This design was run with modified .lib files in place of the original ASAP7 PDK's. Gate delays, capacitances and power were changed (see the excerpt below), so these are not the results of the original ASAP7. The PDK's .lef, .gds and wire RC files are unchanged.

File: config.mk
export PLATFORM = asap7
export DESIGN_NAME = lfsr_gen
export DESIGN_NICKNAME = d
export VERILOG_FILES = /design/src/rtl/lfsr_gen.sv
export SDC_FILE = /design/constraint.sdc
export NUM_CORES = 1
export LEC_CHECK = 0
export ABC_AREA = 1
export BUFFER_PORTS_ARGS = -buffer_cell BUFx2_ASAP7_75t_R
export CAP_MARGIN = 0
export CORE_MARGIN = 1
export CORE_UTILIZATION = 45
export CORNER = WC
export DETAILED_ROUTE_END_ITERATION = 10
export PLACE_DENSITY = 0.77
export SKIP_CTS_REPAIR_TIMING = 1
export SLEW_MARGIN = 20
export SYNTH_ARGS = -nofsm -noshare
export SYNTH_HDL_FRONTEND = slang
export SYNTH_SLANG_ARGS = --single-unit
export WC_NLDM_LIB_FILES = /design/modified/asap7sc7p5t_AO_RVT_SS_nldm_211120.lib /design/modified/asap7sc7p5t_INVBUF_RVT_SS_nldm_220122.lib /design/modified/asap7sc7p5t_OA_RVT_SS_nldm_211120.lib /design/modified/asap7sc7p5t_SIMPLE_RVT_SS_nldm_211120.lib /design/modified/asap7sc7p5t_SEQ_RVT_SS_nldm_220123.lib
File: constraint.sdc
# times in ps, capacitances in fF
create_clock -name clk -period 640 [get_ports clk]
set_clock_uncertainty 20 [all_clocks]
set_input_delay 96 -clock clk [delete_from_list [all_inputs] [get_ports clk]]
set_output_delay 96 -clock clk [all_outputs]
set_load 1 [all_outputs]
File: src/rtl/lfsr_gen.sv
// lfsr_gen: Fibonacci LFSR word source with a valid/ready pull interface, runtime reseed,
// warm-up discard and draw counter. Define LFSR_LOCKUP_RECOVER_EN to replace all-zero states by SEED.
module lfsr_gen #(
  parameter int               WIDTH  = 32,
  parameter logic [WIDTH-1:0] TAPS   = WIDTH'(32'h8020_0003),
  parameter logic [WIDTH-1:0] SEED   = WIDTH'(32'hACE1_1234),
  parameter int               STEP   = 1,
  parameter int               WARMUP = 0
) (
  input  logic             clk,
  input  logic             rst,
  input  logic             en,
  input  logic             seed_load,
  input  logic [WIDTH-1:0] seed_val,
  output logic             rd_valid,
  input  logic             rd_ready,
  output logic [WIDTH-1:0] rd_data,
  output logic [31:0]      draw_cnt,
  output logic             lockup
);

  localparam logic [0:0] ST_WARM   = 1'b0;
  localparam logic [0:0] ST_READY  = 1'b1;
  localparam logic [0:0] ST_INIT   = (WARMUP > 0) ? ST_WARM : ST_READY;
  localparam logic [7:0] WARM_INIT = 8'(WARMUP);

  logic [WIDTH-1:0] state;
  logic [WIDTH-1:0] adv_raw;
  logic [WIDTH-1:0] adv_next;
  logic [WIDTH-1:0] load_next;
  logic [0:0]       fsm;
  logic [7:0]       warm_cnt;
  logic             do_load;
  logic             do_adv;

  // STEP single-bit shifts unrolled into one combinational advance.
  function automatic logic [WIDTH-1:0] advance(input logic [WIDTH-1:0] s);
    logic [WIDTH-1:0] v;
    // NOTE: blocking '=' here on purpose: each shift must see the previous shift's result.
    v = s;
    for (int i = 0; i < STEP; i++) v = {v[WIDTH-2:0], ^(v & TAPS)};
    return v;
  endfunction

  assign adv_raw  = advance(state);
  assign rd_valid = ~rst & en & (fsm == ST_READY);
  assign rd_data  = state;

  // seed_load wins over a coincident transfer; the transfer is then neither counted nor applied.
  assign do_load = en & seed_load;
  assign do_adv  = en & ~seed_load & ((fsm == ST_WARM) ? (warm_cnt != 8'd0) : rd_ready);

`ifdef LFSR_LOCKUP_RECOVER_EN
  assign adv_next  = (adv_raw == '0)  ? SEED : adv_raw;
  assign load_next = (seed_val == '0) ? SEED : seed_val;

  always_ff @(posedge clk or posedge rst) begin
    if (rst) begin
      lockup <= 1'b0;
    end else if ((do_adv && adv_raw == '0) || (do_load && seed_val == '0)) begin
      lockup <= 1'b1;
    end
  end
`else
  assign adv_next  = adv_raw;
  assign load_next = seed_val;
  assign lockup    = 1'b0;
`endif

  // NOTE: sequential state uses '<=' only, so every register samples pre-edge values.
  always_ff @(posedge clk or posedge rst) begin
    if (rst) begin
      state    <= SEED;
      fsm      <= ST_INIT;
      warm_cnt <= WARM_INIT;
      draw_cnt <= '0;
    end else if (do_load) begin
      state    <= load_next;
      fsm      <= ST_INIT;
      warm_cnt <= WARM_INIT;
      draw_cnt <= '0;
    end else if (en) begin
      if (do_adv) state <= adv_next;
      if (fsm == ST_WARM) begin
        // The last discard and the move to READY share an edge, so rd_valid rises
        // exactly WARMUP enabled cycles after entering WARM.
        if (warm_cnt <= 8'd1) fsm <= ST_READY;
        if (warm_cnt != 8'd0) warm_cnt <= warm_cnt - 8'd1;
      end else if (rd_ready) begin
        draw_cnt <= draw_cnt + 32'd1;
      end
    end
  end

endmodule

File: asap7_excerpts/config.mk
# Excerpt of asap7/config.mk
# A value set with ?= is a default, which the design's own settings replace.
export DONT_USE_CELLS          = *x1p*_ASAP7* *xp*_ASAP7*
export DONT_USE_CELLS          += SDF* ICG*
export MIN_ROUTING_LAYER       ?= M2
export MIN_CLK_ROUTING_LAYER   ?= M4
export MAX_ROUTING_LAYER       ?= M7
File: asap7_excerpts/tech.lef
# Excerpt of asap7/lef/asap7_tech_1x_201209.lef
LAYER M1
  TYPE ROUTING ;
  DIRECTION VERTICAL ;
  PITCH 0.036 ;
  WIDTH 0.018 ;
END M1
LAYER M2
  TYPE ROUTING ;
  DIRECTION HORIZONTAL ;
  WIDTH 0.018 ;
  PITCH 0.045 0.036 ;
END M2
LAYER M3
  TYPE ROUTING ;
  DIRECTION VERTICAL ;
  PITCH 0.036 ;
  WIDTH 0.018 ;
END M3
LAYER M4
  TYPE ROUTING ;
  DIRECTION HORIZONTAL ;
  PITCH 0.048 ;
  WIDTH 0.024 ;
END M4
LAYER M5
  TYPE ROUTING ;
  DIRECTION VERTICAL ;
  PITCH 0.048 ;
  WIDTH 0.024 ;
END M5
LAYER M6
  TYPE ROUTING ;
  DIRECTION HORIZONTAL ;
  PITCH 0.064 ;
  WIDTH 0.032 ;
END M6
LAYER M7
  TYPE ROUTING ;
  DIRECTION VERTICAL ;
  PITCH 0.064 ;
  WIDTH 0.032 ;
  TYPE ROUTING ;
  DIRECTION VERTICAL ;
END M7
# Excerpt of asap7/lef/asap7sc7p5t_28_R_1x_220121a.lef
SITE asap7sc7p5t
  CLASS CORE ;
  SIZE 0.054 BY 0.270 ;
END asap7sc7p5t
File: asap7_excerpts/setRC.tcl
# Excerpt of asap7/setRC.tcl
# Resistance in kohm and capacitance in fF, per um of wire. Final timing uses extracted values instead.
set_layer_rc -layer M2 -resistance 4.62311E-02 -capacitance 1.84542E-01
set_layer_rc -layer M3 -resistance 3.63251E-02 -capacitance 1.53955E-01
set_layer_rc -layer M4 -resistance 2.03083E-02 -capacitance 1.89434E-01
set_layer_rc -layer M5 -resistance 1.93005E-02 -capacitance 1.71593E-01
set_layer_rc -layer M6 -resistance 1.18619E-02 -capacitance 1.76146E-01
set_layer_rc -layer M7 -resistance 1.25311E-02 -capacitance 1.47030E-01
set_wire_rc -signal -resistance 3.23151E-02 -capacitance 1.73323E-01
set_wire_rc -clock -resistance 5.13971E-02 -capacitance 1.44549E-01
File: asap7_excerpts/modified/cells.lib
/* modified .lib (not the original values) */
/* An excerpt, not the whole library; the values are the modified ones that the flow read. It holds,
   for a selection of cell families, the type with the most total area after synthesis of the first
   run. It also covers part of the worst setup path after synthesis of the first run. Delay tables
   are given for some arcs of that path, cut to the rows and columns near its slews and loads. The
   other tables are samples, cut to their first index points. All files have the units and
   conditions of the first. Other cells, attributes and tables are omitted. */
/* /design/modified/asap7sc7p5t_AO_RVT_SS_nldm_211120.lib (modified) */
library (asap7sc7p5t_AO_RVT_SS_nldm_211120) {
  delay_model : table_lookup;
  capacitive_load_unit (1,ff);
  leakage_power_unit : "1pW";
  time_unit : "1ps";
  voltage_unit : "1V";
  nom_voltage : 0.63;
  lu_table_template (delay_template_7x7_x1) {
    variable_1 : input_net_transition;
    variable_2 : total_output_net_capacitance;
  }
  cell (AO21x1_ASAP7_75t_R) {
    area : 0.08748;
    leakage_power () {
      value : 1531.75;
    }
    pin (Y) {
      direction : output;
      function : "(A1 * A2) + (B)";
      max_capacitance : 46.08;
      timing () {
        related_pin : "A1";
        timing_sense : positive_unate;
        timing_type : combinational;
        cell_rise (delay_template_7x7_x1) {
          index_1 ("5, 10");
          index_2 ("0.72, 1.44");
          values ( \
            "18.6431, 22.6102", \
            "19.5971, 23.5666" \
          );
        }
      }
    }
    pin (A1) {
      direction : input;
      capacitance : 0.478491;
      rise_capacitance : 0.478491;
      fall_capacitance : 0.471566;
    }
    pin (A2) {
      direction : input;
      capacitance : 0.491274;
      rise_capacitance : 0.491053;
      fall_capacitance : 0.491274;
    }
    pin (B) {
      direction : input;
      capacitance : 0.492101;
      rise_capacitance : 0.488567;
      fall_capacitance : 0.492101;
    }
  }
}
/* /design/modified/asap7sc7p5t_INVBUF_RVT_SS_nldm_220122.lib (modified) */
library (asap7sc7p5t_INVBUF_RVT_SS_nldm_211120) {
  lu_table_template (delay_template_7x7_x1) {
    variable_1 : input_net_transition;
    variable_2 : total_output_net_capacitance;
  }
  power_lut_template (power_template_7x7_x1) {
    variable_1 : input_transition_time;
    variable_2 : total_output_net_capacitance;
  }
  cell (BUFx12f_ASAP7_75t_R) {
    area : 0.26244;
    leakage_power () {
      value : 6902.39;
    }
    pin (Y) {
      direction : output;
      function : "A";
      max_capacitance : 368.64;
      timing () {
        related_pin : "A";
        timing_sense : positive_unate;
        timing_type : combinational;
        cell_rise (delay_template_7x7_x1) {
          index_1 ("5, 10, 20");
          index_2 ("5.76, 11.52, 23.04");
          values ( \
            "14.8519, 17.6475, 22.5754", \
            "16.2028, 18.9993, 23.9242", \
            "18.7855, 21.5638, 26.5056" \
          );
        }
      }
    }
    pin (A) {
      direction : input;
      capacitance : 2.69798;
      rise_capacitance : 2.69798;
      fall_capacitance : 2.69678;
    }
  }
  cell (INVx1_ASAP7_75t_R) {
    area : 0.04374;
    leakage_power () {
      value : 502.082;
    }
    pin (Y) {
      direction : output;
      function : "!A";
      max_capacitance : 46.08;
      timing () {
        related_pin : "A";
        timing_sense : negative_unate;
        timing_type : combinational;
        cell_rise (delay_template_7x7_x1) {
          index_1 ("5, 10");
          index_2 ("11.52, 23.04, 46.08");
          values ( \
            "61.7111, 119.115, 233.857", \
            "63.0927, 120.487, 235.246" \
          );
        }
      }
      internal_power () {
        related_pin : "A";
        rise_power (power_template_7x7_x1) {
          index_1 ("5, 10");
          index_2 ("0.72, 1.44, 2.88");
          values ( \
            "0.131353, 0.133381, 0.134823", \
            "0.127599, 0.130489, 0.132188" \
          );
        }
      }
    }
    pin (A) {
      direction : input;
      capacitance : 0.567191;
      rise_capacitance : 0.567191;
      fall_capacitance : 0.56655;
    }
  }
}
/* /design/modified/asap7sc7p5t_OA_RVT_SS_nldm_211120.lib (modified) */
library (asap7sc7p5t_OA_RVT_SS_nldm_211120) {
  lu_table_template (delay_template_7x7_x1) {
    variable_1 : input_net_transition;
    variable_2 : total_output_net_capacitance;
  }
  cell (OA21x2_ASAP7_75t_R) {
    area : 0.10206;
    leakage_power () {
      value : 1971.59;
    }
    pin (Y) {
      direction : output;
      function : "(A1 * B) + (A2 * B)";
      max_capacitance : 92.16;
      timing () {
        related_pin : "A1";
        timing_sense : positive_unate;
        timing_type : combinational;
        cell_rise (delay_template_7x7_x1) {
          index_1 ("5, 10");
          index_2 ("1.44, 2.88, 5.76");
          values ( \
            "30.8012, 36.7195, 47.0491", \
            "32.363, 38.2894, 48.6224" \
          );
        }
      }
    }
    pin (A1) {
      direction : input;
      capacitance : 0.595086;
      rise_capacitance : 0.589664;
      fall_capacitance : 0.595086;
    }
    pin (A2) {
      direction : input;
      capacitance : 0.629792;
      rise_capacitance : 0.629792;
      fall_capacitance : 0.628888;
    }
    pin (B) {
      direction : input;
      capacitance : 0.616665;
      rise_capacitance : 0.616665;
      fall_capacitance : 0.609635;
    }
  }
}
/* /design/modified/asap7sc7p5t_SIMPLE_RVT_SS_nldm_211120.lib (modified) */
library (asap7sc7p5t_SIMPLE_RVT_SS_nldm_211120) {
  lu_table_template (delay_template_7x7_x1) {
    variable_1 : input_net_transition;
    variable_2 : total_output_net_capacitance;
  }
  power_lut_template (power_template_7x7_x1) {
    variable_1 : input_transition_time;
    variable_2 : total_output_net_capacitance;
  }
  cell (AND3x1_ASAP7_75t_R) {
    area : 0.08748;
    leakage_power () {
      value : 964.992;
    }
    pin (Y) {
      direction : output;
      function : "(A * B * C)";
      max_capacitance : 46.08;
      timing () {
        related_pin : "B";
        timing_sense : positive_unate;
        timing_type : combinational;
        cell_rise (delay_template_7x7_x1) {
          index_1 ("80, 160, 320");
          index_2 ("0.72, 1.44");
          values ( \
            "39.2813, 44.092", \
            "48.2894, 53.2734", \
            "61.4622, 66.8923" \
          );
        }
      }
    }
    pin (A) {
      direction : input;
      capacitance : 0.537695;
      rise_capacitance : 0.536105;
      fall_capacitance : 0.537695;
    }
    pin (B) {
      direction : input;
      capacitance : 0.50091;
      rise_capacitance : 0.50091;
      fall_capacitance : 0.491944;
    }
    pin (C) {
      direction : input;
      capacitance : 0.500136;
      rise_capacitance : 0.500136;
      fall_capacitance : 0.489437;
    }
  }
  cell (NAND2x1_ASAP7_75t_R) {
    area : 0.08748;
    leakage_power () {
      value : 642.537;
    }
    pin (Y) {
      direction : output;
      function : "(!A) + (!B)";
      max_capacitance : 46.08;
      timing () {
        related_pin : "A";
        timing_sense : negative_unate;
        timing_type : combinational;
        cell_rise (delay_template_7x7_x1) {
          index_1 ("5, 10");
          index_2 ("0.72, 1.44, 2.88");
          values ( \
            "13.5866, 17.8947, 26.3294", \
            "15.079, 19.4241, 27.8938" \
          );
        }
      }
    }
    pin (A) {
      direction : input;
      capacitance : 1.04514;
      rise_capacitance : 1.04514;
      fall_capacitance : 1.00843;
    }
    pin (B) {
      direction : input;
      capacitance : 1.04462;
      rise_capacitance : 1.04452;
      fall_capacitance : 1.04462;
    }
  }
  cell (NOR2x1_ASAP7_75t_R) {
    area : 0.08748;
    leakage_power () {
      value : 1339;
    }
    pin (Y) {
      direction : output;
      function : "(!A * !B)";
      max_capacitance : 46.08;
      timing () {
        related_pin : "A";
        timing_sense : negative_unate;
        timing_type : combinational;
        cell_rise (delay_template_7x7_x1) {
          index_1 ("5, 10, 20");
          index_2 ("0.72, 1.44");
          values ( \
            "7.94848, 10.599", \
            "8.87878, 11.549", \
            "10.4893, 13.1794" \
          );
        }
      }
      internal_power () {
        related_pin : "B";
        rise_power (power_template_7x7_x1) {
          index_1 ("5, 10, 20");
          index_2 ("0.72, 1.44, 2.88");
          values ( \
            "0.182644, 0.185302, 0.186762", \
            "0.177747, 0.180936, 0.183603", \
            "0.173797, 0.176391, 0.180373" \
          );
        }
      }
    }
    pin (A) {
      direction : input;
      capacitance : 0.855587;
      rise_capacitance : 0.830914;
      fall_capacitance : 0.855587;
    }
    pin (B) {
      direction : input;
      capacitance : 0.869645;
      rise_capacitance : 0.869645;
      fall_capacitance : 0.868077;
    }
  }
  cell (OR4x1_ASAP7_75t_R) {
    area : 0.10206;
    leakage_power () {
      value : 795.372;
    }
    pin (Y) {
      direction : output;
      function : "(A) + (B) + (C) + (D)";
      max_capacitance : 46.08;
      timing () {
        related_pin : "A";
        timing_sense : positive_unate;
        timing_type : combinational;
        cell_rise (delay_template_7x7_x1) {
          index_1 ("5, 10");
          index_2 ("0.72, 1.44, 2.88");
          values ( \
            "12.1799, 15.2631, 21.1699", \
            "13.3639, 16.4477, 22.3867" \
          );
        }
      }
    }
    pin (A) {
      direction : input;
      capacitance : 0.576148;
      rise_capacitance : 0.576148;
      fall_capacitance : 0.573217;
    }
    pin (B) {
      direction : input;
      capacitance : 0.530275;
      rise_capacitance : 0.52362;
      fall_capacitance : 0.530275;
    }
    pin (C) {
      direction : input;
      capacitance : 0.526087;
      rise_capacitance : 0.517865;
      fall_capacitance : 0.526087;
    }
    pin (D) {
      direction : input;
      capacitance : 0.545944;
      rise_capacitance : 0.535903;
      fall_capacitance : 0.545944;
    }
  }
  cell (TIEHIx1_ASAP7_75t_R) {
    area : 0.04374;
    leakage_power () {
      value : 1.19623;
    }
    pin (H) {
      direction : output;
      function : "1";
    }
  }
  cell (XOR2x2_ASAP7_75t_R) {
    area : 0.16038;
    leakage_power () {
      value : 2271.16;
    }
    pin (Y) {
      direction : output;
      function : "(A * !B) + (!A * B)";
      max_capacitance : 92.16;
      timing () {
        related_pin : "A";
        timing_sense : positive_unate;
        timing_type : combinational;
        when : "!B";
        cell_rise (delay_template_7x7_x1) {
          index_1 ("5, 10");
          index_2 ("1.44, 2.88, 5.76");
          values ( \
            "22.0297, 26.1015, 33.1173", \
            "23.0011, 27.0642, 34.075" \
          );
        }
      }
    }
    pin (A) {
      direction : input;
      capacitance : 0.745584;
      rise_capacitance : 0.689486;
      fall_capacitance : 0.745584;
    }
    pin (B) {
      direction : input;
      capacitance : 0.793017;
      rise_capacitance : 0.793017;
      fall_capacitance : 0.785974;
    }
  }
}
/* /design/modified/asap7sc7p5t_SEQ_RVT_SS_nldm_220123.lib (modified) */
library (asap7sc7p5t_SEQ_RVT_SS_nldm_220123) {
  lu_table_template (delay_template_7x7) {
    variable_1 : input_net_transition;
    variable_2 : total_output_net_capacitance;
  }
  power_lut_template (passive_power_template_7x1) {
    variable_1 : input_transition_time;
  }
  cell (DFFASRHQNx1_ASAP7_75t_R) {
    area : 0.37908;
    leakage_power () {
      value : 3844.21;
    }
    pin (QN) {
      direction : output;
      function : "IQN";
      max_capacitance : 46.08;
      timing () {
        related_pin : "CLK";
        timing_sense : non_unate;
        timing_type : rising_edge;
        cell_rise (delay_template_7x7) {
          index_1 ("5, 10");
          index_2 ("0.72, 1.44");
          values ( \
            "47.509, 52.6314", \
            "48.6695, 53.8011" \
          );
        }
      }
    }
    pin (CLK) {
      direction : input;
      capacitance : 0.433982;
      rise_capacitance : 0.433982;
      fall_capacitance : 0.433396;
      internal_power () {
        when : "(!D * !RESETN * !SETN * !QN)";
        rise_power (passive_power_template_7x1) {
          index_1 ("5, 10");
          values ( \
            "0.26109, 0.259156" \
          );
        }
      }
    }
    pin (D) {
      direction : input;
      capacitance : 0.527811;
      rise_capacitance : 0.527811;
      fall_capacitance : 0.521693;
    }
    pin (RESETN) {
      direction : input;
      capacitance : 0.704025;
      rise_capacitance : 0.704025;
      fall_capacitance : 0.701066;
    }
    pin (SETN) {
      direction : input;
      capacitance : 1.02641;
      rise_capacitance : 1.02641;
      fall_capacitance : 1.0259;
    }
    ff (IQN,IQNN) {
      clear : "!SETN";
      clocked_on : "CLK";
      next_state : "!D";
      preset : "!RESETN";
    }
  }
}
Results with the modified .lib:
# Use of the excerpt's cells after synthesis of the first run
[synth_cells_by_type] lib_cell="DFFASRHQNx1" count=73 area_um2=27.673
[synth_cells_by_type] lib_cell="NOR2x1" count=127 area_um2=11.110
[synth_cells_by_type] lib_cell="INVx1" count=108 area_um2=4.724
[synth_cells_by_type] lib_cell="AND3x1" count=37 area_um2=3.237
[synth_cells_by_type] lib_cell="AO21x1" count=34 area_um2=2.974
[synth_cells_by_type] lib_cell="NAND2x1" count=25 area_um2=2.187
[synth_cells_by_type] lib_cell="BUFx12f" count=4 area_um2=1.050
[synth_cells_by_type] lib_cell="XOR2x2" count=4 area_um2=0.642
[synth_cells_by_type] lib_cell="OA21x2" count=5 area_um2=0.510
[synth_cells_by_type] lib_cell="OR4x1" count=2 area_um2=0.204
[synth_cells_by_type] lib_cell="TIEHIx1" count=1 area_um2=0.044
[synth_cells_by_type] lib_cell="other types (26)" count=201 area_um2=27.892
[synth_cells_by_type] lib_cell="all cells" count=621 area_um2=82.246

# Cell delays on the worst setup path before layout of the first run
# No wires, ideal clock.
[synth_path_start] kind="input to output" input_arrival_ps=96.0
[synth_arcs] lib_cell="INVx1" arc="A to Y" edge_in_out="fall to rise" input_transition_ps=0.0 fanout=74 output_load_fF=56.41 arc_delay_ps=283.9
[synth_arcs] lib_cell="AND3x1" arc="B to Y" edge_in_out="rise to rise" input_transition_ps=623.2 fanout=1 output_load_fF=1.00 arc_delay_ps=88.9
[synth_path_end] arrival_ps=468.8 t_required_ps=524.0 setup_slack_ps=55.2

Results with the modified .lib:
==> results.sh, run 1 <==
export IMPL_via_count=5451
export IMPL_antenna_left=0
export IMPL_tritoncts="built"
export IMPL_power_density_nw_per_um2=3340
export IMPL_post_synth_instance_area_um2=82.2
export IMPL_finalSetupViolCount=0
export IMPL_critPathTopFamily="simple AND/OR/NAND/NOR gates"
export IMPL_synth_compound_area_share_pct=7.57
export IMPL_dr_wl_m3_um=691
export IMPL_synthesized_netlist_cell_count=621
export IMPL_period_minus_slack_ps=394
export IMPL_globalRouteOverflowTotal=0
export IMPL_preCtsSetupSlack_ps=205
export IMPL_cts_sink_count=73
export IMPL_result_of_the_run="completed"
export IMPL_port_buffers=101
export IMPL_total_routed_wire_length_on_the_m2_layer_um=592
export IMPL_top_level_i_o_count=103
export IMPL_worstSetupStartpointType="input pin"
export IMPL_grt_start_max_net_pins=77
export IMPL_hold_path_class="input pin to asynchronous set/reset pin"
export IMPL_sum_of_net_half_perimeters_after_detailed_placement_mm=1.10
export IMPL_filler_cell_count_in_the_final_layout=950
export IMPL_clockBufferDepth=2
export IMPL_wire_per_inst_um=1.65
export IMPL_ir_drop_uv=1400
export IMPL_crit_path_end_kind="flop"
export IMPL_y_dimension_of_the_die_um=15.5
export IMPL_drt_pass1_iterations=2
export IMPL_synth_top_cells_by_area="DFFASRHQNx1_ASAP7_75t_R 34%, NOR2x1_ASAP7_75t_R 14%, NOR2x2_ASAP7_75t_R 11%"
export IMPL_slowest_delay_ps=88
export IMPL_htreeDepth=3
export IMPL_finalWeightedCongestion=0.547
export IMPL_rr_endpoint="rd_data[24]$_DFFE_PP0P_"
export IMPL_synth_sequential_area_ratio_pct=33.6
export IMPL_tritoncts_num_buffers=9
export IMPL_worstReg2RegStart="fsm$_DFFE_PP1P_"
export IMPL_synth_distinct_cells=37
export IMPL_max_freq_mhz=2540
export IMPL_globalRouteTotalUtil_pct=7.56
export IMPL_post_route_cells_drive_above_1_share_pct=32.0
export IMPL_finalWorstSetupSlack_ps=246
export IMPL_n_antenna_cell=0
export IMPL_initialDrtViolationCount=70
export IMPL_worst_slew_margin_rel_pct=35.0
export IMPL_reg2reg_depth=5
export IMPL_register_bit_count_reported_by_yosys=73
export IMPL_final_core_density_pct=53.6
export IMPL_timing_critical_path_mode_cell="NOR2x2_ASAP7_75t_R"
export IMPL_stdcell_area_um2=95.3
export IMPL_number_of_max_capacitance_violations_reported=0
export IMPL_timing_hold_violations_final=0
export IMPL_synth_comb_area_leader="simple AND/OR/NAND/NOR gates"
export IMPL_m4_length_um=134
export IMPL_synth_fa_ha_area_share_pct=0
export IMPL_design_die_area_um2=241
export IMPL_grt_pass1_vias=4893
export IMPL_synth_simple_gate_area_share_pct=47.3
export IMPL_slew_violations=0
export IMPL_ctsRootBufferMaster="BUFx4_ASAP7_75t_R"
export IMPL_worst_setup_hold_path_clk_slew_ps=26
export IMPL_critical_path_cell_count=6
export IMPL_critical_path_slowest_cell="AND2x6_ASAP7_75t_R"
export IMPL_drc=0
export IMPL_yosys_area_share_xor_xnor_pct=1.37
export IMPL_multi_input_gate_area_um2=46.2
export IMPL_core_region_um2=178
export IMPL_clk_insertion_delay_late_ps=68
export IMPL_first_pass_grt_wire_length_mm=2.37
export IMPL_timing_critical_path_arrival_ps=421
export IMPL_mostFrequentLayoutCells="127 x NOR2x1_ASAP7_75t_R, 107 x INVx1_ASAP7_75t_R, 103 x BUFx2_ASAP7_75t_R, 73 x DFFASRHQNx1_ASAP7_75t_R, 73 x TIEHIx1_ASAP7_75t_R"
export IMPL_route_detailed_vias_per_inst=6.13
export IMPL_floorplan_rows=49
export IMPL_critical_path_cell_chain="BUFx2 -> AND2x6 -> NOR2x2 -> AND2x6 -> NOR2x2 -> NOR2x2"
export IMPL_ys_warnings_count=1
export IMPL_floorplan_initialDensity_pct=46.2
export IMPL_crit_type="input pin to flop"
export IMPL_synth_top_cell_by_area="DFFASRHQNx1_ASAP7_75t_R"
export IMPL_rsz0062_at_grt="false"
export IMPL_dpl_cells=873
export IMPL_layout_stage_area_growth_over_the_synthesis_result_pct=15.9
export IMPL_p_leak_nw=773
export IMPL_register_area_um2=27.7
export IMPL_layout_cells_most_common="NOR2x1_ASAP7_75t_R"
export IMPL_final_min_period_over_clock_period_pct=61.6
export IMPL_postRouteWirelength_mm=1.47
export IMPL_die_width_um=15.5
export IMPL_synth_avg_cell_area_um2=0.132
export IMPL_standard_cell_area_after_detailed_placement_um2=93.2
export IMPL_setup_tns_final_ps=0
export IMPL_worst_pin_slew_ps=208
export IMPL_synth_top_cell_area_share_pct=33.6
export IMPL_finalNetCount=823
export IMPL_cp_required_ps=667
export IMPL_crit_fanout=76
export IMPL_timing_reg2reg_setup_slack_ps=269
export IMPL_worst_path_buf_inv=1
export IMPL_stdcell_count=889
-- Yosys cell counts, drive strengths merged --
cell type	number
NOR3	43
XOR2	4
AND4	2
BUF	22
AOI211	3
OA21	5
AND2	20
OR2	2
OR3	2
INV	120
AOI21	14
TIEHI	1
OR4	2
AO21	34
XNOR2	3
AOI221	1
AOI22	1
NAND2	29
AND3	47
TIELO	1
NOR2	191
DFFASRHQN	73
AO31	1
-- worst max-delay path by stage --
stage | startpoint | to
after floorplan | rst | rd_valid
after global placement | en | rd_data[25]$_DFFE_PP0P_
after detailed placement | en | rd_data[22]$_DFFE_PP1P_
after CTS | en | rd_data[22]$_DFFE_PP1P_
after global routing | en | rd_data[24]$_DFFE_PP0P_
final | en | rd_data[24]$_DFFE_PP0P_
-- worst register-to-register path: cells and delay by family (launching register included) --
kind | cells | stage delay [ps]
DFF | 1 | 78
and+or+nand+nor | 4 | 176
AOI/OAI and AO/OA | 1 | 79
-- where the power goes --
group | switching [mW] | leakage, nW | internal [mW] | total [mW]
Combinational | 0.0489 | 600 | 0.0600 | 0.109
Clock | 0.0443 | 18.8 | 0.0371 | 0.0814
Sequential | 0.0131 | 154 | 0.114 | 0.127
-- stage by stage --
| stage | hold WS [ps] | power, mW |
|---|---|---|
| after CTS | 44.6 | 0.320 |
| after detailed placement | 45.9 | 0.239 |
| after global routing | 42.9 | 0.330 |
| after global placement | 44.4 | 0.239 |
| final | 43.6 | 0.318 |
| after floorplan | 40.6 | 0.217 |
-- cell type report --
class	count	area share, %
multi-input cells	404	48.5
flip-flops and latches	73	29.0
repair buffers	104	7.97
inverters	120	5.81
tie cells	74	3.40
well taps	98	3.00
clock buffers	11	1.27
clock inverters	5	0.994
-- kinds of logic after synthesis --
| logic type | Yosys count |
|---|---|
| xor gates and xnor gates | 7 |
| AOI/OAI and AO/OA | 59 |
| buffers and inverters | 142 |
| DFF | 73 |
| other | 2 |
| and+or+nand+nor | 338 |
-- per-layer routing --
layer	share of wire (%)	up-vias	global-route usage [%]
M7	0	-	0
M6	0	0	0
M5	3.6	0	2.36
M4	9.1	55	2.35
M3	47	283	14.2
M2	40	2976	18.2
M1	-	2137	-
-- registers in the layout (all words and copies together), names as in the netlist --
register	cells
draw_cnt	32
rd_data	32
warm_cnt	8
fsm	1
Note: power is estimated with default switching activity, not from simulation.
==> inputs of run 2 (changes only) <==
Settings changed: ABC_AREA 1 to 0, PLACE_DENSITY 0.77 to 0.82.
Clock period 640 ps to 338 ps, I/O delays scaled along.
Results with the modified .lib:
==> run 2 against run 1 <==
  * Combinational power up 28%
  * Non-clock buffer count up 28
  * Via count down 19%
  * Count of clock-buffer cells in the layout unchanged
  * Total power up 63%
  * Largest power group unchanged
==> results.sh, run 2 <==
export IMPL_timing_hold_violations_final=0
export IMPL_max_freq_mhz=3030
export IMPL_synth_most_common_cell="DFFASRHQNx1_ASAP7_75t_R"
export IMPL_crit_type="flop to flop"
export IMPL_grt_pass1_vias=4182
export IMPL_antenna_left=0
export IMPL_yosys_top_cells_count="73 x DFFASRHQNx1_ASAP7_75t_R, 69 x INVx1_ASAP7_75t_R, 44 x OA211x2_ASAP7_75t_R"
export IMPL_via_count=4442
export IMPL_stdcell_count=686
export IMPL_power_density_nw_per_um2=7080
export IMPL_floorplan_rows=41
export IMPL_n_antenna_cell=0
export IMPL_route_detailed_vias_per_inst=6.48
export IMPL_rr_endpoint="draw_cnt[23]$_DFFE_PP0P_"
export IMPL_sum_of_net_half_perimeters_after_detailed_placement_um=878
export IMPL_cp_required_ps=364
export IMPL_postRouteWirelength_mm=1.18
export IMPL_first_pass_grt_wire_length_mm=1.90
export IMPL_synth_top_cells_by_area="DFFASRHQNx1_ASAP7_75t_R 48%, OA211x2_ASAP7_75t_R 8.9%, AOI21x1_ASAP7_75t_R 7.1%"
export IMPL_final_min_period_over_clock_period_pct=97.6
export IMPL_period_minus_slack_ps=330
export IMPL_number_of_max_capacitance_violations_reported=0
export IMPL_m3_usage_pct=15.6
export IMPL_wire_per_inst_um=1.72
export IMPL_dpl_cells=667
export IMPL_worst_setup_hold_path_clk_slew_ps=27
export IMPL_globalRouteOverflowTotal=0
export IMPL_synth_top_cell_area_share_pct=47.8
export IMPL_setup_tns_final_ps=0
export IMPL_worstSetupStartpointType="flop"
export IMPL_post_route_cells_drive_above_1_share_pct=37.1
export IMPL_die_width_um=13.3
export IMPL_tritoncts_num_buffers=9
export IMPL_initialDrtViolationCount=140
export IMPL_synthesized_netlist_cell_count=407
export IMPL_timing_critical_path_arrival_ps=356
export IMPL_p_leak_nw=580
export IMPL_grt_start_max_net_pins=42
export IMPL_gr_max_usage_layer="M2"
export IMPL_synth_top_cell_by_area="DFFASRHQNx1_ASAP7_75t_R"
export IMPL_htreeDepth=3
export IMPL_timing_reg2reg_setup_slack_ps=8
export IMPL_globalRouteTotalUtil_pct=8.12
export IMPL_hold_path_class="input pin to asynchronous set/reset pin"
export IMPL_drt_pass1_iterations=5
export IMPL_ctsRootBufferMaster="BUFx4_ASAP7_75t_R"
export IMPL_top_level_i_o_count=103
export IMPL_finalSetupViolCount=0
export IMPL_synth_distinct_cells=28
export IMPL_slowest_delay_ps=61
export IMPL_ys_warnings_count=1
export IMPL_y_dimension_of_the_die_um=13.3
export IMPL_reg2reg_depth=6
export IMPL_report_power_total_mw=0.518
export IMPL_critical_path_cell_chain="OR3x1 -> OR4x2 -> OR4x1 -> BUFx6f -> OAI21x1 -> OA211x2"
export IMPL_synthFlopType="DFFASRHQNx1_ASAP7_75t_R"
export IMPL_post_synth_instance_area_um2=57.9
export IMPL_layout_cells_most_common="BUFx2_ASAP7_75t_R"
export IMPL_critical_path_slowest_cell="DFFASRHQNx1_ASAP7_75t_R"
export IMPL_drc=0
export IMPL_grt_m4_usage_pct=3.29
export IMPL_worstReg2RegStart="draw_cnt[2]$_DFFE_PP0P_"
export IMPL_crit_path_end_kind="flop"
export IMPL_worst_slew_margin_rel_pct=56.7
export IMPL_synth_sequential_area_ratio_pct=47.8
export IMPL_register_bit_count_reported_by_yosys=73
export IMPL_synth_async_sr_flop_share_pct=100
export IMPL_result_of_the_run="completed"
export IMPL_crit_fanout=25
export IMPL_worst_pin_slew_ps=139
export IMPL_floorplan_initialDensity_pct=46.3
export IMPL_clk_insertion_delay_late_ps=66
export IMPL_core_region_um2=125
export IMPL_port_buffers=101
export IMPL_mostFrequentLayoutCells="126 x BUFx2_ASAP7_75t_R, 73 x DFFASRHQNx1_ASAP7_75t_R, 73 x TIEHIx1_ASAP7_75t_R, 70 x INVx1_ASAP7_75t_R, 44 x OA211x2_ASAP7_75t_R"
export IMPL_finalNetCount=636
export IMPL_grt_util_m2_pct=18.5
export IMPL_cts_sink_count=73
export IMPL_slew_violations=0
export IMPL_tritoncts="built"
export IMPL_synth_avg_cell_area_um2=0.142
export IMPL_design_die_area_um2=178
export IMPL_layout_stage_area_growth_over_the_synthesis_result_pct=26.4
export IMPL_ir_drop_uv=4470
export IMPL_finalWeightedCongestion=0.570
export IMPL_clockBufferDepth=2
export IMPL_rsz0062_at_grt="false"
==> run 2: cell count changes after synthesis, moves of 9 or more <==
| cell | previous run | this run |
|---|---|---|
| NOR2x1_ASAP7_75t_R | 127 | 5 |
| NOR2x2_ASAP7_75t_R | 64 | 0 |
| OA211x2_ASAP7_75t_R | 0 | 44 |
| INVx1_ASAP7_75t_R | 108 | 69 |
| NOR3x1_ASAP7_75t_R | 36 | 2 |
| AO21x1_ASAP7_75t_R | 34 | 10 |
| AND3x1_ASAP7_75t_R | 37 | 14 |
| AOI21x1_ASAP7_75t_R | 14 | 35 |
| OAI21x1_ASAP7_75t_R | 0 | 19 |
| OR3x1_ASAP7_75t_R | 2 | 21 |
| NAND2x1_ASAP7_75t_R | 25 | 38 |
| BUFx2_ASAP7_75t_R | 9 | 20 |
| INVx2_ASAP7_75t_R | 9 | 0 |
==> run 2: cell families (layout without fill, tap and decap cells) <==
| logic type | Yosys count | after routing | share of synthesized area, % |
|---|---|---|---|
| buffers and inverters | 92 | 217 | 8.34 |
| other | 2 | 74 | 0.151 |
| AND/OR/NAND/NOR | 116 | 116 | 18.3 |
| AO/OA/AOI/OAI | 113 | 113 | 22.4 |
| flip-flops | 73 | 73 | 47.8 |
| XOR/XNOR | 11 | 11 | 3.05 |
==> run 2: how the worst max path moves through the flow <==
stage                                  start                       end
floorplan           draw_cnt[12]$_DFFE_PP0P_  draw_cnt[22]$_DFFE_PP0P_
global placement                          en  draw_cnt[26]$_DFFE_PP0P_
detailed placement                        en  draw_cnt[27]$_DFFE_PP0P_
CTS                  draw_cnt[2]$_DFFE_PP0P_  draw_cnt[23]$_DFFE_PP0P_
global route         draw_cnt[2]$_DFFE_PP0P_  draw_cnt[23]$_DFFE_PP0P_
finish               draw_cnt[2]$_DFFE_PP0P_  draw_cnt[23]$_DFFE_PP0P_
==> run 2: layer usage <==
metal,up-vias,wire length (um)
M1,1676,-
M2,2416,430
M3,296,559
M4,54,142
M5,0,46
M6,0,0
M7,-,0
==> run 2: power breakdown <==
group	switching, mW	internal [mW]	total (mW)
registers	0.0223	0.216	0.238
logic	0.0589	0.0809	0.140
clock network	0.0720	0.0676	0.140
total	0.153	0.364	0.518
==> run 2: worst max-delay path, delay by kind of cell (launching register included) <==
| family | cells | cell delay (ps) |
|---|---|---|
| AO/OA/AOI/OAI | 2 | 68 |
| AND/OR/NAND/NOR | 3 | 127 |
| flip-flops | 1 | 61 |
| buffers and inverters | 1 | 31 |
==> run 2: final cells by class <==
class,instances,area [um2]
Clock buffer,11,1.24
Tie cell,74,3.24
Timing Repair Buffer,132,9.89
Multi-Input combinational cell,240,25.3
Sequential cell,73,27.7
Inverter,69,3.05
Fill cell,661,51.8
Clock inverter,5,0.365
Tap cell,82,2.39
==> run 2: through the flow <==
step	cell area (um2)	setup slack, ps	hold WS, ps	utilization, %
3_3_place_gp	71.3	14.7	34.9	57.1
3_5_place_dp	71.3	10.8	35.6	57.1
2_1_floorplan	61.1	0.359	33.2	-
5_1_grt	73.2	0.970	10.2	58.6
4_1_cts	72.9	11.0	-24.0	58.4
6_report	73.2	8.03	13.4	58.6
==> inputs of run 3 (changes only) <==
Settings changed: PLACE_DENSITY 0.82 to 0.79.
Clock period 338 ps to 305 ps, I/O delays scaled along.
Results with the modified .lib:
==> run 3 against run 2 <==
  * The flow now finishes with violations (negative setup slack)
  * Routed wire length rose by 2.8%
  * Global-route usage increased by 0.060 points
  * Cell area up 4.7%
  * Highest routed layer unchanged
==> results.sh, run 3 (synthesis gave the netlist of run 2 again) <==
export IMPL_m4_length_um=126
export IMPL_timing_critical_path_arrival_ps=344
export IMPL_critical_path_slowest_cell="DFFASRHQNx1_ASAP7_75t_R"
export IMPL_ir_drop_uv=6190
export IMPL_power_frac_seq_pct=44.5
export IMPL_n_antenna_cell=0
export IMPL_p_comb_share_pct=26.7
export IMPL_report_power_total_mw=0.592
export IMPL_critPathTopFamily="simple AND/OR/NAND/NOR gates"
export IMPL_mostFrequentLayoutCells="144 x BUFx2_ASAP7_75t_R, 73 x DFFASRHQNx1_ASAP7_75t_R, 73 x TIEHIx1_ASAP7_75t_R, 70 x INVx1_ASAP7_75t_R, 44 x OA211x2_ASAP7_75t_R"
export IMPL_worstSetupStartpointType="flop"
export IMPL_grt_pass1_vias=4328
export IMPL_design_die_area_um2=178
export IMPL_finalSetupViolCount=18
export IMPL_initialDrtViolationCount=102
export IMPL_postRouteWirelength_mm=1.21
export IMPL_die_width_um=13.3
export IMPL_timing_critical_path_mode_cell="OR4x1_ASAP7_75t_R"
export IMPL_globalRouteTotalUtil_pct=8.18
export IMPL_worst_path_buf_inv=1
export IMPL_wire_per_inst_um=1.69
export IMPL_dr_wl_m3_um=610
export IMPL_number_of_max_capacitance_violations_reported=0
export IMPL_preCtsSetupSlack_ps=-15.1
export IMPL_total_routed_wire_length_on_the_m2_layer_um=410
export IMPL_cts_sink_count=73
export IMPL_filler_cell_count_in_the_final_layout=653
export IMPL_hold_path_class="input pin to flop"
export IMPL_timing_hold_violations_final=0
export IMPL_tritoncts="built"
export IMPL_cp_required_ps=330
export IMPL_worst_setup_hold_path_clk_slew_ps=24
export IMPL_layout_cells_most_common="BUFx2_ASAP7_75t_R"
export IMPL_period_minus_slack_ps=318
export IMPL_route_detailed_vias_per_inst=6.39
export IMPL_drc=0
export IMPL_slowest_delay_ps=71
export IMPL_finalNetCount=668
export IMPL_worst_slew_margin_rel_pct=50.4
export IMPL_result_of_the_run="complete, but fails checks"
export IMPL_register_area_um2=27.7
export IMPL_first_pass_grt_wire_length_mm=1.93
export IMPL_clockPowerShare_pct=28.8
export IMPL_top_level_i_o_count=103
export IMPL_antenna_left=0
export IMPL_crit_fanout=12
export IMPL_netSwitchingFraction_pct=27.9
export IMPL_setup_tns_final_ps=-124
export IMPL_power_internal_mw=0.426
export IMPL_crit_path_end_kind="flop"
export IMPL_core_region_um2=125
export IMPL_finalWeightedCongestion=0.544
export IMPL_power_net_switching_mw=0.165
export IMPL_failing_checks="negative setup slack"
export IMPL_port_buffers=101
export IMPL_layout_stage_area_growth_over_the_synthesis_result_pct=32.3
export IMPL_multi_input_gate_area_um2=25.5
export IMPL_htreeDepth=3
export IMPL_clockBufferDepth=2
export IMPL_ctsRootBufferMaster="BUFx4_ASAP7_75t_R"
export IMPL_power_density_nw_per_um2=7730
export IMPL_max_freq_mhz=3140
export IMPL_grt_start_max_net_pins=74
export IMPL_floorplan_initialDensity_pct=46.3
export IMPL_post_route_cells_drive_above_1_share_pct=40.4
export IMPL_p_leak_nw=631
export IMPL_tritoncts_num_buffers=9
export IMPL_crit_type="flop to flop"
export IMPL_slew_violations=0
export IMPL_rsz0062_at_grt="true"
export IMPL_finalWorstSetupSlack_ps=-13.4
export IMPL_sum_of_net_half_perimeters_after_detailed_placement_um=878
export IMPL_y_dimension_of_the_die_um=13.3
export IMPL_dpl_cells=687
export IMPL_clk_insertion_delay_late_ps=64
export IMPL_stdcell_count=718
export IMPL_critical_path_cell_chain="OR3x1 -> OR4x1 -> OR4x1 -> BUFx10 -> OAI21x1 -> OA211x2"
export IMPL_final_min_period_over_clock_period_pct=104
export IMPL_worst_pin_slew_ps=159
export IMPL_final_core_density_pct=61.3
export IMPL_floorplan_rows=41
export IMPL_globalRouteOverflowTotal=0
export IMPL_via_count=4589
export IMPL_drt_pass1_iterations=3
==> run 3: layout make-up <==
| cell class | count | share of cell area, % |
|---|---|---|
| inverters | 69 | 3.98 |
| clock buffers | 14 | 2.23 |
| clock inverters | 2 | 0.114 |
| well taps | 82 | 3.12 |
| flip-flops and latches | 73 | 36.1 |
| tie cells | 74 | 4.23 |
| repair buffers | 164 | 16.9 |
| multi-input cells | 240 | 33.2 |
==> run 3: final timing paths <==
check | start | to | slack [ps] | cells past startpoint
max | draw_cnt[5]$_DFFE_PP0P_ | draw_cnt[22]$_DFFE_PP0P_ | -13 | 6
min | seed_val[0] | rd_data[0]$_DFFE_PP0P_ | 9 | 4
max reg2reg | draw_cnt[5]$_DFFE_PP0P_ | draw_cnt[22]$_DFFE_PP0P_ | -13 | 6
min reg2reg | rd_data[7]$_DFFE_PP0P_ | rd_data[7]$_DFFE_PP0P_ | 35 | 1
max in group asynchronous | rst | rd_data[5]$_DFFE_PP1P_ | 173 | 3
min in group asynchronous | rst | rd_data[14]$_DFFE_PP0P_ | 24 | 3
==> run 3: worst reg2reg max path, stage delays in order, from the launching register on <==
cell and delay [ps]:
DFFASRHQNx1_ASAP7_75t_R 71, OR3x1_ASAP7_75t_R 31, OR4x1_ASAP7_75t_R 40, OR4x1_ASAP7_75t_R 43, BUFx10_ASAP7_75t_R 31, OAI21x1_ASAP7_75t_R 21
OA211x2_ASAP7_75t_R 42
==> run 3: power by group through the flow <==
stage / logic (mW) / registers [mW] / clock network [mW]
floorplan: 0.104 / 0.265 / 0
global placement: 0.156 / 0.267 / 0
detailed placement: 0.157 / 0.268 / 0
CTS: 0.157 / 0.264 / 0.173
global route: 0.167 / 0.265 / 0.180
finish: 0.158 / 0.264 / 0.171
==> run 3: per-layer routing <==
layer,up-vias,part of all wire [%],track usage (%)
M7,-,0,0
M6,0,0,0
M5,0,5.3,3.34
M4,70,10,2.84
M3,301,50,16.6
M2,2479,34,17.4
M1,1739,-,-
==> run 3: through the flow <==
step	instance area [um2]	hold WS (ps)
2_1_floorplan	61.3	33.2
3_3_place_gp	73.2	35.0
3_5_place_dp	73.2	35.3
4_1_cts	75.0	-10.1
5_1_grt	76.6	7.39
6_report	76.6	9.23
